$ cat src/rtl/rom_scan_controller.sv
// rom_scan_controller
// Raster-scan sequencer for the 256x256 image ROM. Walks (col,row) across the
// frame, issues ROM addresses under a credit limit, realigns the returned
// data with its coordinate tag through a latency-matched pipe, and buffers
// pixels in a show-ahead FIFO that feeds a valid/ready stream.
module rom_scan_controller #(
  parameter int WIDTH       = 256,
  parameter int HEIGHT      = 256,
  parameter int ROM_LATENCY = 1,
  parameter int FIFO_DEPTH  = 4
) (
  input  logic       clock,
  input  logic       reset_n,
  input  logic       iStart,
  output logic       oBusy,
  output logic       oDone,
  output logic [7:0] oRomCol,
  output logic [7:0] oRomRow,
  input  logic [7:0] iRomData,
  output logic       oValid,
  input  logic       iReady,
  output logic [7:0] oPixel,
  output logic [7:0] oPixelCol,
  output logic [7:0] oPixelRow,
  output logic       oFirst,
  output logic       oLast
);

  localparam int PTR_W  = (FIFO_DEPTH > 1) ? $clog2(FIFO_DEPTH) : 1;
  localparam int CNT_W  = $clog2(FIFO_DEPTH + 1);
  localparam int CRED_W = CNT_W + 1;

  localparam logic [7:0]        LAST_COL      = 8'(WIDTH - 1);
  localparam logic [7:0]        LAST_ROW      = 8'(HEIGHT - 1);
  localparam logic [CRED_W-1:0] DEPTH_CREDITS = CRED_W'(FIFO_DEPTH);
  localparam logic [PTR_W-1:0]  LAST_PTR      = PTR_W'(FIFO_DEPTH - 1);

  typedef enum logic [1:0] {
    S_IDLE  = 2'd0,
    S_SCAN  = 2'd1,
    S_DRAIN = 2'd2
  } state_t;

  // Coordinate tag that travels alongside a ROM read.
  typedef struct packed {
    logic [7:0] col;
    logic [7:0] row;
    logic       first;
    logic       last;
  } tag_t;

  // One buffered output pixel.
  typedef struct packed {
    tag_t       tag;
    logic [7:0] pixel;
  } entry_t;

  state_t state;
  state_t state_next;

  // Address generator.
  logic [7:0] col;
  logic [7:0] row;
  logic       at_last_col;
  logic       at_last_addr;
  logic       is_first_addr;
  logic       issue;

  // Credit accounting: reads in flight plus buffered pixels never exceed depth.
  logic [CNT_W-1:0]  inflight;
  logic [CRED_W-1:0] credits_used;

  // Latency-matched tag pipe.
  logic [ROM_LATENCY-1:0] pipe_valid;
  tag_t                   pipe_tag [ROM_LATENCY];

  // Output FIFO.
  entry_t           fifo_mem [FIFO_DEPTH];
  entry_t           head;
  logic [PTR_W-1:0] wr_ptr;
  logic [PTR_W-1:0] rd_ptr;
  logic [CNT_W-1:0] fifo_count;
  logic             push;
  logic             pop;
  logic             not_empty;
  logic             last_pop;

  logic done_q;

  function automatic logic [PTR_W-1:0] ptr_inc(input logic [PTR_W-1:0] p);
    return (p == LAST_PTR) ? '0 : p + PTR_W'(1);
  endfunction

  // Issue, handshake and address-position decode.
  // NOTE: every signal written in an always_comb gets a value on every path
  // (here, unconditionally) so no latch is inferred.
  always_comb begin
    at_last_col   = (col == LAST_COL);
    at_last_addr  = at_last_col && (row == LAST_ROW);
    is_first_addr = (col == 8'd0) && (row == 8'd0);
    credits_used  = {1'b0, inflight} + {1'b0, fifo_count};
    issue         = (state == S_SCAN) && (credits_used < DEPTH_CREDITS);
    push          = pipe_valid[ROM_LATENCY-1];
    not_empty     = (fifo_count != '0);
    head          = fifo_mem[rd_ptr];
    pop           = not_empty && iReady;
    last_pop      = pop && head.tag.last;
  end

  // FSM state register.
  // NOTE: sequential state uses non-blocking assignments so every register
  // samples pre-edge values regardless of block ordering.
  always_ff @(posedge clock) begin
    if (!reset_n) state <= S_IDLE;
    else          state <= state_next;
  end

  // FSM next-state logic; iStart only matters in IDLE.
  always_comb begin
    state_next = state;
    unique case (state)
      S_IDLE:  if (iStart)                state_next = S_SCAN;
      S_SCAN:  if (issue && at_last_addr) state_next = S_DRAIN;
      S_DRAIN: if (last_pop)              state_next = S_IDLE;
      default:                            state_next = S_IDLE;
    endcase
  end

  // FSM outputs.
  always_comb begin
    oBusy = (state != S_IDLE);
    oDone = done_q;
  end

  // Done pulse: one cycle after the handshake of the frame's last pixel.
  always_ff @(posedge clock) begin
    if (!reset_n) done_q <= 1'b0;
    else          done_q <= (state == S_DRAIN) && last_pop;
  end

  // Raster address walk; returns to (0,0) once the final address is issued.
  always_ff @(posedge clock) begin
    if (!reset_n) begin
      col <= 8'd0;
      row <= 8'd0;
    end else if (issue) begin
      if (at_last_addr) begin
        col <= 8'd0;
        row <= 8'd0;
      end else if (at_last_col) begin
        col <= 8'd0;
        row <= row + 8'd1;
      end else begin
        col <= col + 8'd1;
      end
    end
  end

  // Tag pipe: delays the issue strobe and its coordinates by ROM_LATENCY.
  always_ff @(posedge clock) begin
    if (!reset_n) begin
      pipe_valid <= '0;
      for (int k = 0; k < ROM_LATENCY; k++) pipe_tag[k] <= '0;
    end else begin
      pipe_valid[0] <= issue;
      pipe_tag[0]   <= '{col: col, row: row, first: is_first_addr, last: at_last_addr};
      for (int k = 1; k < ROM_LATENCY; k++) begin
        pipe_valid[k] <= pipe_valid[k-1];
        pipe_tag[k]   <= pipe_tag[k-1];
      end
    end
  end

  // Reads in flight: up on issue, down when the data lands in the FIFO.
  always_ff @(posedge clock) begin
    if (!reset_n) begin
      inflight <= '0;
    end else begin
      unique case ({issue, push})
        2'b10:   inflight <= inflight + CNT_W'(1);
        2'b01:   inflight <= inflight - CNT_W'(1);
        default: inflight <= inflight;
      endcase
    end
  end

  // FIFO pointers and occupancy; push and pop together leave count unchanged.
  always_ff @(posedge clock) begin
    if (!reset_n) begin
      wr_ptr     <= '0;
      rd_ptr     <= '0;
      fifo_count <= '0;
    end else begin
      if (push) wr_ptr <= ptr_inc(wr_ptr);
      if (pop)  rd_ptr <= ptr_inc(rd_ptr);
      unique case ({push, pop})
        2'b10:   fifo_count <= fifo_count + CNT_W'(1);
        2'b01:   fifo_count <= fifo_count - CNT_W'(1);
        default: fifo_count <= fifo_count;
      endcase
    end
  end

  // FIFO storage, written with the ROM data and its realigned tag.
  // NOTE: the storage array is deliberately not reset; the cleared count
  // marks it empty and the outputs are gated while empty.
  always_ff @(posedge clock) begin
    if (push) fifo_mem[wr_ptr] <= '{tag: pipe_tag[ROM_LATENCY-1], pixel: iRomData};
  end

  // Stream outputs from the FIFO head; zero while nothing is buffered.
  always_comb begin
    oValid    = not_empty;
    oPixel    = not_empty ? head.pixel     : 8'd0;
    oPixelCol = not_empty ? head.tag.col   : 8'd0;
    oPixelRow = not_empty ? head.tag.row   : 8'd0;
    oFirst    = not_empty && head.tag.first;
    oLast     = not_empty && head.tag.last;
    oRomCol   = col;
    oRomRow   = row;
  end

endmodule
$ cat config.mk
export PLATFORM = ihp-sg13g2
export DESIGN_NAME = rom_scan_controller
export DESIGN_NICKNAME = d
export VERILOG_FILES = /design/src/rtl/rom_scan_controller.sv
export SDC_FILE = /design/constraint.sdc
export NUM_CORES = 1
export LEC_CHECK = 0
export BUFFER_PORTS_ARGS = -buffer_cell sg13g2_buf_4
export CORE_MARGIN = 22
export CORE_UTILIZATION = 35
export DETAILED_ROUTE_END_ITERATION = 16
export GPL_TIMING_DRIVEN = 0
export HOLD_SLACK_MARGIN = 0.02
export PLACE_DENSITY_LB_ADDON = 0.25
export SLEW_MARGIN = 40
export SYNTH_ARGS = -nofsm -noshare
export SYNTH_HDL_FRONTEND = slang
export SYNTH_SLANG_ARGS = --single-unit
$ cat constraint.sdc
create_clock -name clock -period 1.6 [get_ports clock]
set_input_delay 0.16 -clock clock [delete_from_list [all_inputs] [get_ports clock]]
set_output_delay 0.16 -clock clock [all_outputs]
set_load 0.02 [all_outputs]
==> results by group, run 1 <==
Synthesis
  • Top post-synthesis cells by count: 154 x dfrbpq_1, 107 x mux2_1, 31 x nor2b_1
  • Yosys Warn Count: 1
  • Synthesized area: roughly 0.013 mm^2
  • Dominant cell type by area after synthesis: dfrbpq_1
  • Distinct cells, synth: 34
  • Main synth FF type: dfrbpq_1
  • Synth top area share: 0.598
  • Post-synthesis sequential area ratio: 0.598
  • Area contributors post-synth: dfrbpq_1 60%, mux2_1 15%, mux4_1 7.8%
  • Avg Cell Area, Syn: 25.2 um^2
  • Most common cell in the netlist: dfrbpq_1
  • Post-Synthesis Cells: 501
  • Number of synthesized register bits: between 150 and 200

STA
  • RSZ-0062 raised after global routing: true
  • Worst hold slack: 85.0 ps
  • Max-fanout violation count: 1
  • Setup violations, final: 0
  • Peak Freq: between 0.6 and 0.7 GHz
  • Minimum clock period: between 1500 and 2000 ps
  • Final WS setup: 67.4 ps
  • Setup_tns: 0 ps
  • Crit share post-route: 0.958
  • Final Hold Fails: 0
  • Max Slew Vio Count: 0
  • Max_slew headroom: 0.863
  • Worst-Margin Slew: 344 ps
  • Clock Skews: 7.56 ps

Run status
  • Failing checks: fanout limit
  • Outcome: complete, but fails checks

Floorplan
  • Overall die area: 0.0547 mm^2
  • Initial Util: 0.352
  • Die X: 234 um
  • IO Pins: 57
  • Row count: 50
  • Die H: between 200 and 250 um
  • Well-tap cell count: 0
  • Core Region: 0.0358 mm^2

Critical path
  • WP data required: 1440 ps
  • Startpoint Class: flip-flop
  • Reg2reg start: pipe_valid
  • Worst Setup EP: oPixelCol[0]
  • Worst-path cell chain: buf_1, buf_4, mux4_1, nor2b_1, buf_4
  • Worst EP arrival: ~1400 ps
  • R2R depth: 7
  • Reg2reg end: fifo_mem[2][21]
  • Worst path max stage delay: 280 ps
  • Crit end category: primary output
  • Max stage delay cell, worst path: dfrbpq_2
  • R2r setup slk: 90 ps
  • Kind of critical path: reg2out
  • Worst-path fanout max: 8
  • Worst path most repeated cell: buf_4

Clock network
  • Clock Latency Late Sink: ~370 ps
  • Worst-path clk slew: approximately 30 ps
  • CTS sink cnt: 154
  • TritonCTS clock tree: built
  • Deepest clock path buffer count: 3
  • Root Driver: buf_8
  • Total CTS buffers: 49
  • H-tree depth: 5

Placed design
  • Pre-CTS setup slack: -128 ps
  • I/O Buffers: 55
  • Placed cell area: 0.0147 mm^2
  • Dpl hpwl: 17.4 mm
  • Routability Congestion: 0.503

GRT
  • Vias in the first global route: 4,809
  • GRT Total Usage: 0.0581
  • Largest net degree at the start of global routing: 17
  • Overflow left after global routing: 0
  • Initial antenna violation count: 0
  • First-pass GRT wire length: 35.5 mm

Power and ir drop
  • Leakage: 1320 nW
  • PwrDens: 618 mW/mm^2
  • Worst IR Drop VDD: a little under 9 mV

Detailed routing
  • Vias/cell: 5.44
  • Metal4 wire length: 226 um
  • Via count: 4,334
  • Overall routed net length: 23.2 mm
  • Starting DRT DRC Count: 110
  • Routed Antenna Nets: 0
  • Metal3 wire len: 10.3 mm
  • WL Metal2: approximately 13 mm
  • First-pass iteration count of the detailed router: 4
  • DR WL/cell: 29.1 um
  • DRC: 0

Finish
  • Fraction of layout cells with a size suffix above 1: 0.196
  • Nets@finish: 804
  • Fin area: 0.0166 mm^2
  • Post-layout util: 0.462
  • Inserted Diodes: 0
  • Area Overhead vs Synth: 31.1%

Job
  • Max-Cap Viols: 0

Worst hold path
  • Hold Crit Class: in2reg
## per-stage QoR
step | total power, mW | std cells
finish | 10.2 | 796
global route | 10.5 | 796
CTS | 10.3 | 796
detailed placement | 5.96 | 732
global placement | 5.93 | 709
floorplan | 5.82 | 654
## sequential cells by signal, summed over array words and instances (netlist names), named ones only
register    count
oRomCol         8
state           2
pipe_valid      1
rd_ptr          2
pipe_tag       18
oRomRow         8
inflight        3
fifo_mem      104
oDone           1
wr_ptr          2
fifo_count      3
## routing by layer
| layer | track usage | vias up | part of all wire |
|---|---|---|---|
| Metal5 | 0 | - | 0 |
| Metal4 | 0 | 0 | 0.0098 |
| Metal3 | 0.0950 | 28 | 0.45 |
| Metal2 | 0.142 | 1940 | 0.54 |
| Metal1 | - | 2366 | - |
## kinds of logic (layout without fill, tap and decap cells)
group                  Yosys count  after routing  share of synthesized area
flip-flops                     154            154                      0.598
AND/OR/NAND/NOR                136            136                      0.100
multiplexers                   133            133                      0.232
buffers and inverters           42            184                     0.0338
XOR/XNOR                        20             20                     0.0230
AO/OA/AOI/OAI                   15             15                     0.0128
other                            1            154                   0.000575
## how the worst min path moves through the flow
stage | from | endpoint | slack (ps) | depth (start not counted)
global placement | fifo_mem[1][25] | fifo_mem[1][25] | 310 | 1
detailed placement | fifo_mem[0][13] | fifo_mem[0][13] | 310 | 1
global route | iReady | fifo_count[2] | 70 | 4
CTS | iReady | fifo_count[2] | 70 | 4
finish | iReady | fifo_count[2] | 80 | 4
floorplan | iStart | state[0] | 290 | 2
## cell usage in the layout, fill, tap and decap left out, types with 7 or more instances in the layout
cell type	count
nand4_1	9
xnor2_1	8
nor2b_1	24
buf_1	23
xor2_1	12
tiehi	154
mux2_1	107
and2_1	29
inv_1	9
buf_4	65
nor2b_2	7
nor2_1	29
buf_2	18
dlygate4sd3_1	9
buf_8	43
nand2_1	8
mux4_1	26
dfrbpq_1	153
buf_16	16
## final cells by class
class / instances / area (um^2)
Inverter: 4 / 27.2
Timing Repair Buffer: 88 / 1230
Clock inverter: 6 / 32.7
Clock buffer: 49 / 1500
Sequential cell: 154 / 7550
Buffer: 37 / 430
Multi-Input combinational cell: 304 / 4670
Tie cell: 154 / 1120
Fill cell: 2044 / 19300
## worst max-delay path, delay by kind of cell (launching register included)
family / cells / cell delay (ps)
AND/OR/NAND/NOR: 1 / 130
multiplexers: 1 / 120
flip-flops: 1 / 280
buffers and inverters: 3 / 480
## power breakdown
| group | switching, mW | internal (mW) | total (mW) |
|---|---|---|---|
| Clock | 1.30 | 2.97 | 4.27 |
| Sequential | 0.0510 | 5.38 | 5.43 |
| Combinational | 0.211 | 0.314 | 0.525 |
## timing repair
item,CTS,global route
cloned,0,0
resized for setup,30,10
endpoints found under the hold margin,33,0
pin swaps,0,0
setup buffers,1,0
endpoints found under the setup margin,41,40
hold buffers,9,0
Power figures use the tool's default switching activity.
==> run 2: changes to the inputs <==
--- a/config.mk
+++ b/config.mk
@@ -7,11 +7,11 @@
 export LEC_CHECK = 0
 export BUFFER_PORTS_ARGS = -buffer_cell sg13g2_buf_4
 export CORE_MARGIN = 22
-export CORE_UTILIZATION = 35
+export CORE_UTILIZATION = 59
 export DETAILED_ROUTE_END_ITERATION = 16
 export GPL_TIMING_DRIVEN = 0
 export HOLD_SLACK_MARGIN = 0.02
-export PLACE_DENSITY_LB_ADDON = 0.25
+export PLACE_DENSITY = 0.79
 export SLEW_MARGIN = 40
 export SYNTH_ARGS = -nofsm -noshare
 export SYNTH_HDL_FRONTEND = slang
==> run 2 against run 1 <==
Compared with the run above: via count increased by 1.6%; the flow still finishes with violations (fanout limit); non-clock buffer count stayed put; clock skew shrank 1.2 ps; first-iteration DRC count up 110%; critical endpoint is now oPixelCol[2]; combinational power is 1% lower; final area fell by 0.13%; worst setup slack better by 30 ps; critical path depth increased by 1.
==> results by group, run 2 (synthesized netlist as in run 1, its figures left out) <==
Run status
  • Outcome: complete, but fails checks (unchanged)
  • Failing checks: fanout limit (unchanged)

GRT
  • First-pass GRT wire length: 33.9 mm (was 35.5 mm)
  • Overflow left after global routing: 0 (unchanged)
  • Initial antenna violation count: 0 (unchanged)
  • Largest net degree at the start of global routing: 17 (unchanged)
  • GRT Total Usage: 0.0835 (was 0.0581)
  • Vias in the first global route: 4,791 (was 4,809)

Finish
  • Most common cell after layout, fill and taps aside: tiehi (unchanged)
  • Most frequent cells in the layout: 154 x tiehi, 153 x dfrbpq_1, 107 x mux2_1 (unchanged)
  • Area Overhead vs Synth: 31.0% (was 31.1%)
  • Inserted Diodes: 0 (unchanged)
  • Fraction of layout cells with a size suffix above 1: 0.191 (was 0.196)
  • Nets@finish: 804 (unchanged)
  • Max FFs per register: 104 (unchanged)
  • Regs by FF count: fifo_mem: 104 flops, pipe_tag: 18 flops (unchanged)
  • Final non-filler cell total: 796 (unchanged)
  • Post-layout util: 0.789 (was 0.462)
  • Largest register by flop count: fifo_mem (unchanged)
  • Fillers: 776 (was 2,044)

Placed design
  • Routability Congestion: 0.517 (was 0.503)
  • Placed insts: 732 (unchanged)
  • I/O Buffers: 55 (unchanged)
  • Dpl hpwl: 16.0 mm (was 17.4 mm)
  • Pre-CTS setup slack: 8.24 ps (was -128 ps)

STA
  • Clock Skews: 6.35 ps (was 7.56 ps)
  • Setup violations, final: 0 (unchanged)
  • Final Hold Fails: 0 (unchanged)
  • Max Slew Vio Count: 0 (unchanged)
  • Crit share post-route: 0.939 (was 0.958)
  • Max_slew headroom: 0.865 (was 0.863)
  • Minimum clock period: 1500 ps (was 1530 ps)
  • RSZ-0062 raised after global routing: false (was true)
  • Setup_tns: 0 ps (unchanged)
  • Worst hold slack: 89.3 ps (was 85.0 ps)
  • Worst-Margin Slew: 339 ps (was 344 ps)
  • Final WS setup: 97.9 ps (was 67.4 ps)
  • Max-fanout violation count: 1 (unchanged)
  • Peak Freq: 0.666 GHz (was 0.652 GHz)

Floorplan
  • Well-tap cell count: 0 (unchanged)
  • Die X: 190 um (was 234 um)
  • Overall die area: 0.0362 mm^2 (was 0.0547 mm^2)
  • Row count: 38 (was 50)
  • Die H: 190 um (was 234 um)
  • Initial Util: 0.602 (was 0.352)
  • IO Pins: 57 (unchanged)
  • Core Region: 0.0210 mm^2 (was 0.0358 mm^2)

Critical path
  • Reg2reg end: fifo_mem[2][24] (was fifo_mem[2][21])
  • R2R depth: 7 (unchanged)
  • Worst-path fanout max: 8 (unchanged)
  • Startpoint Class: flip-flop (unchanged)
  • R2r setup slk: 150 ps (was 90 ps)
  • WP data required: 1440 ps (about the same)
  • Kind of critical path: reg2out (unchanged)
  • Reg2reg start: pipe_valid (unchanged)
  • Worst EP arrival: 1340 ps (was 1370 ps)
  • Crit end category: primary output (unchanged)

Power and ir drop
  • PwrDens: 618 mW/mm^2 (about the same)
  • Internal power: 8.67 mW (about the same)
  • Clock power frac: 0.418 (about the same)
  • Switch share: 0.153 (about the same)
  • Psw: 1.56 mW (unchanged)
  • Worst IR Drop VDD: 5.55 mV (was 8.75 mV)
  • Leakage: 414 nW (was 1320 nW)
  • Combinational share of power: 0.051 (about the same)
  • Seq pwr share: 0.531 (about the same)

Clock network
  • CTS sink cnt: 154 (unchanged)
  • Deepest clock path buffer count: 3 (unchanged)
  • Worst-path clk slew: 20 ps (was 30 ps)
  • Clock Latency Late Sink: 370 ps (about the same)
  • Total CTS buffers: 49 (unchanged)
  • TritonCTS clock tree: built (unchanged)
  • Root Driver: buf_8 (unchanged)
  • H-tree depth: 5 (unchanged)

Worst hold path
  • Min-delay src: reset_n (was iReady)
  • Min-Delay Endpoint: oDone (was fifo_count[2])
  • Hold Crit Class: in2reg (unchanged)
  • Hold path cells: 2 (was 4)

Detailed routing
  • Routed Antenna Nets: 0 (unchanged)
  • DR WL/cell: 27.4 um (was 29.1 um)
  • Metal3 wire len: 9.07 mm (was 10.3 mm)
  • Overall routed net length: 21.8 mm (was 23.2 mm)
  • DRC: 0 (unchanged)
  • Metal4 wire length: 570 um (was 226 um)
  • WL Metal2: 12.1 mm (was 12.6 mm)
  • Via count: 4,404 (was 4,334)
  • Top sig layer: Metal4 (unchanged)
  • Starting DRT DRC Count: 230 (was 110)
  • First-pass iteration count of the detailed router: 4 (unchanged)
  • Vias/cell: 5.53 (was 5.44)

Job
  • Max-Cap Viols: 0 (unchanged)
## run 2: cell types whose count changed in the layout (fill, tap and decap cells not counted)
cell | previous run | this run
nor2b_1 | 24 | 30
nor2b_2 | 7 | 1
buf_1 | 23 | 22
buf_2 | 18 | 19
buf_4 | 65 | 66
buf_8 | 43 | 42
nor3_1 | 3 | 2
nor3_2 | 0 | 1
## run 2: metal layers
layer   up-vias  global-route usage
Metal4        0            0.000745
Metal5        -                   0
Metal3       83               0.124
Metal1     2374                   -
Metal2     1947               0.220
## run 2: worst max path at each step
stage | startpoint | end | slack [ps] | cells after the start
2_1_floorplan | oRomCol[0] | oRomRow[6] | 330 | 8
3_3_place_gp | flip-flop | oPixelRow[0] | 230 | 5
3_5_place_dp | fifo_count[1] | oPixelCol[2] | 8 | 9
4_1_cts | fifo_count[1] | oPixelRow[0] | 4 | 9
5_1_grt | fifo_count[1] | oPixelRow[6] | 0.8 | 9
6_report | flip-flop | oPixelCol[2] | 100 | 6
## run 2: power groups by stage
| stage | sequential [mW] | clock [mW] | combinational [mW] |
|---|---|---|---|
| after floorplan | 5.46 | 0 | 0.365 |
| after global placement | 5.47 | 0 | 0.457 |
| final | 5.43 | 4.27 | 0.519 |
| after global routing | 5.44 | 4.48 | 0.558 |
| after detailed placement | 5.48 | 0 | 0.475 |
| after CTS | 5.43 | 4.31 | 0.505 |
## run 2: cell type report
class                           count  area, um^2  area share
Clock inverter                      6        32.7     0.00197
Clock buffer                       49        1500      0.0910
Inverter                            4        27.2     0.00165
Sequential cell                   154        7550       0.456
Tie cell                          154        1120      0.0676
Buffer                             37         439      0.0266
Multi-Input combinational cell    304        4660       0.282
Timing Repair Buffer               88        1210      0.0732
## run 2: critical path, stage by stage, from the launching register on
cell and delay (ps):
dfrbpq_1 190, buf_8 110, buf_2 130, buf_8 130, mux4_1 240, nor2b_1 90, buf_4 90
## run 2: through the flow
step | area, um^2 | power (mW)
detailed placement | 14700 | 5.95
global route | 16500 | 10.5
CTS | 16500 | 10.2
global placement | 14500 | 5.92
finish | 16500 | 10.2
floorplan | 13700 | 5.82
## run 2: repair_timing
| item | CTS | global route |
|---|---|---|
| setup buffers | 1 | 0 |
| hold buffers | 9 | 0 |
| gates resized for setup | 22 | 13 |
| hold endpoints to repair | 33 | 0 |
| setup endpoints to repair | 22 | 35 |
==> run 3: changes to the inputs <==
--- a/config.mk
+++ b/config.mk
@@ -6,8 +6,9 @@
 export NUM_CORES = 1
 export LEC_CHECK = 0
 export BUFFER_PORTS_ARGS = -buffer_cell sg13g2_buf_4
-export CORE_MARGIN = 22
+export CORE_MARGIN = 17
 export CORE_UTILIZATION = 59
+export CTS_CLUSTER_DIAMETER = 60
 export DETAILED_ROUTE_END_ITERATION = 16
 export GPL_TIMING_DRIVEN = 0
 export HOLD_SLACK_MARGIN = 0.02
==> run 3 against run 2 <==
Compared with the run above: critical endpoint is now oPixelRow[0]; final cell count rose by 0.13%; first-iteration DRC count rose by 1.7%; worst setup slack improved by 1.9 ps; die area fell by 10%; count of clock-buffer cells in the layout did not move; the flow still finishes with violations (fanout limit); sequential cell count did not move; via count rose by 0.77%; hold slack got worse by 2.7 ps; largest cell class unchanged; largest power group unchanged.
==> results by group, run 3 (synthesized netlist as in run 1, its figures left out) <==
Run status
  • Outcome: complete, but fails checks (unchanged)
  • Failing checks: fanout limit (unchanged)

Detailed routing
  • Overall routed net length: 21.7 mm (was 21.8 mm)
  • Starting DRT DRC Count: 234 (was 230)
  • Via count: 4,438 (was 4,404)
  • Vias/cell: 5.57 (was 5.53)
  • DRC: 0 (unchanged)
  • First-pass iteration count of the detailed router: 4 (unchanged)
  • Routed Antenna Nets: 0 (unchanged)
  • DR WL/cell: 27.2 um (was 27.4 um)

GRT
  • Vias in the first global route: 4,937 (was 4,791)
  • GR Layer Usage Metal3: 0.136 (was 0.124)
  • Gr busiest metal: Metal2 (unchanged)
  • Largest net degree at the start of global routing: 17 (unchanged)
  • First-pass GRT wire length: 34.2 mm (was 33.9 mm)
  • GRT Total Usage: 0.0928 (was 0.0835)
  • Metal2 Use GR: 0.246 (was 0.220)
  • Overflow left after global routing: 0 (unchanged)
  • Grt Metal4 use: 0.00329 (was 0.000745)
  • Initial antenna violation count: 0 (unchanged)

Clock network
  • Worst-path clk slew: 20 ps (about the same)
  • CTS sink cnt: 154 (unchanged)
  • Root Driver: buf_8 (unchanged)
  • TritonCTS clock tree: built (unchanged)
  • H-tree depth: 5 (unchanged)
  • Deepest clock path buffer count: 3 (unchanged)
  • Total CTS buffers: 49 (unchanged)
  • Clock Latency Late Sink: 370 ps (about the same)

Floorplan
  • Initial Util: 0.602 (unchanged)
  • IO Pins: 57 (unchanged)
  • Die X: 180 um (was 190 um)
  • Overall die area: 0.0325 mm^2 (was 0.0362 mm^2)
  • Core Region: 0.0210 mm^2 (unchanged)
  • Die H: 180 um (was 190 um)
  • Well-tap cell count: 0 (unchanged)
  • Row count: 38 (unchanged)

Finish
  • Final non-filler cell total: 797 (was 796)
  • Largest register by flop count: fifo_mem (unchanged)
  • Fin area: 0.0166 mm^2 (was 0.0165 mm^2)
  • Area Overhead vs Synth: 31.2% (was 31.0%)
  • Fraction of layout cells with a size suffix above 1: 0.193 (was 0.191)
  • Max FFs per register: 104 (unchanged)
  • Inserted Diodes: 0 (unchanged)
  • Fillers: 759 (was 776)
  • Nets@finish: 805 (was 804)
  • Most frequent cells in the layout: 154 x tiehi, 153 x dfrbpq_1, 107 x mux2_1 (unchanged)
  • Most common cell after layout, fill and taps aside: tiehi (unchanged)
  • Regs by FF count: fifo_mem: 104 flops, pipe_tag: 18 flops (unchanged)
  • Post-layout util: 0.790 (was 0.789)

Critical path
  • Kind of critical path: reg2out (unchanged)
  • Crit end category: primary output (unchanged)
  • Worst-path fanout max: 8 (unchanged)
  • Startpoint Class: flip-flop (unchanged)
  • Worst EP arrival: 1340 ps (about the same)
  • WP data required: 1440 ps (about the same)

Power and ir drop
  • Total power: 10.2 mW (about the same)
  • PwrDens: 618 mW/mm^2 (about the same)
  • Worst IR Drop VDD: 50.9 mV (was 5.55 mV)
  • Leakage: 415 nW (was 414 nW)

Job
  • Max-Cap Viols: 0 (unchanged)

Placed design
  • Placed cell area: 0.0147 mm^2 (unchanged)
  • Pre-CTS setup slack: 5.97 ps (was 8.24 ps)
  • Placed insts: 732 (unchanged)
  • Routability Congestion: 0.501 (was 0.517)
  • Dpl hpwl: 15.6 mm (was 16.0 mm)
  • I/O Buffers: 55 (unchanged)

STA
  • Final WS setup: 99.8 ps (was 97.9 ps)
  • Max-fanout violation count: 1 (unchanged)
  • Clock Skews: 5.19 ps (was 6.35 ps)
  • Max Slew Vio Count: 0 (unchanged)
  • Crit share post-route: 0.938 (was 0.939)
  • Setup_tns: 0 ps (unchanged)
  • Worst hold slack: 86.6 ps (was 89.3 ps)
  • Worst-Margin Slew: 328 ps (was 339 ps)
  • RSZ-0062 raised after global routing: true (was false)
  • Final Hold Fails: 0 (unchanged)
  • Setup violations, final: 0 (unchanged)
  • Peak Freq: 0.667 GHz (was 0.666 GHz)
  • Minimum clock period: 1500 ps (about the same)
  • Max_slew headroom: 0.869 (was 0.865)

Worst hold path
  • Hold Crit Class: in2reg (unchanged)
-- run 3: cell types whose count changed in the layout (fill, tap and decap cells not counted) --
cell and delta:
nor2b_1 -2, nor2b_2 +2, buf_1 +1, buf_2 -1
buf_8 +1
-- run 3: final cells by class --
cell class / instances / area, um^2 / share of cell area
repair buffers: 89 / 1220 / 0.0735
tie cells: 154 / 1120 / 0.0675
clock buffers: 49 / 1500 / 0.0908
clock inverters: 6 / 32.7 / 0.00197
multi-input cells: 304 / 4670 / 0.282
flip-flops and latches: 154 / 7550 / 0.456
plain buffers: 37 / 454 / 0.0274
inverters: 4 / 27.2 / 0.00164
-- run 3: per-layer routing --
| metal | vias up | routed length [um] |
|---|---|---|
| Metal5 | - | 0 |
| Metal4 | 0 | 772 |
| Metal3 | 73 | 8850 |
| Metal2 | 2001 | 12100 |
| Metal1 | 2364 | - |
-- run 3: where the power goes --
part	internal (mW)	switching, mW
sequential	5.38	0.0571
combinational	0.321	0.208
clock	2.97	1.29
-- run 3: timing repair --
item	4_1_cts	5_1_grt
gates resized for setup	22	16
setup endpoints to repair	22	49
endpoints found under the hold margin	33	0
hold buffers	9	0
cloned	0	0
setup buffers	1	1
-- run 3: worst paths after layout --
path,startpoint,depth (start not counted),endpoint,slack (ps)
worst max register to register,pipe_valid,7,fifo_mem[2][8],130
worst min register to register,fifo_mem[1][23],1,fifo_mem[1][23],320
worst min-delay path,reset_n,2,oDone,90
worst max-delay path,fifo_count[1],9,oPixelRow[0],100
-- run 3: worst max-delay path, cell delays in order (launching register included) --
cell and delay (ps):
dfrbpq_1 170, buf_2 80, buf_4 110, nor3_2 40, buf_2 90, buf_8 90
buf_8 80, buf_4 90, nor2b_1 90, buf_4 130
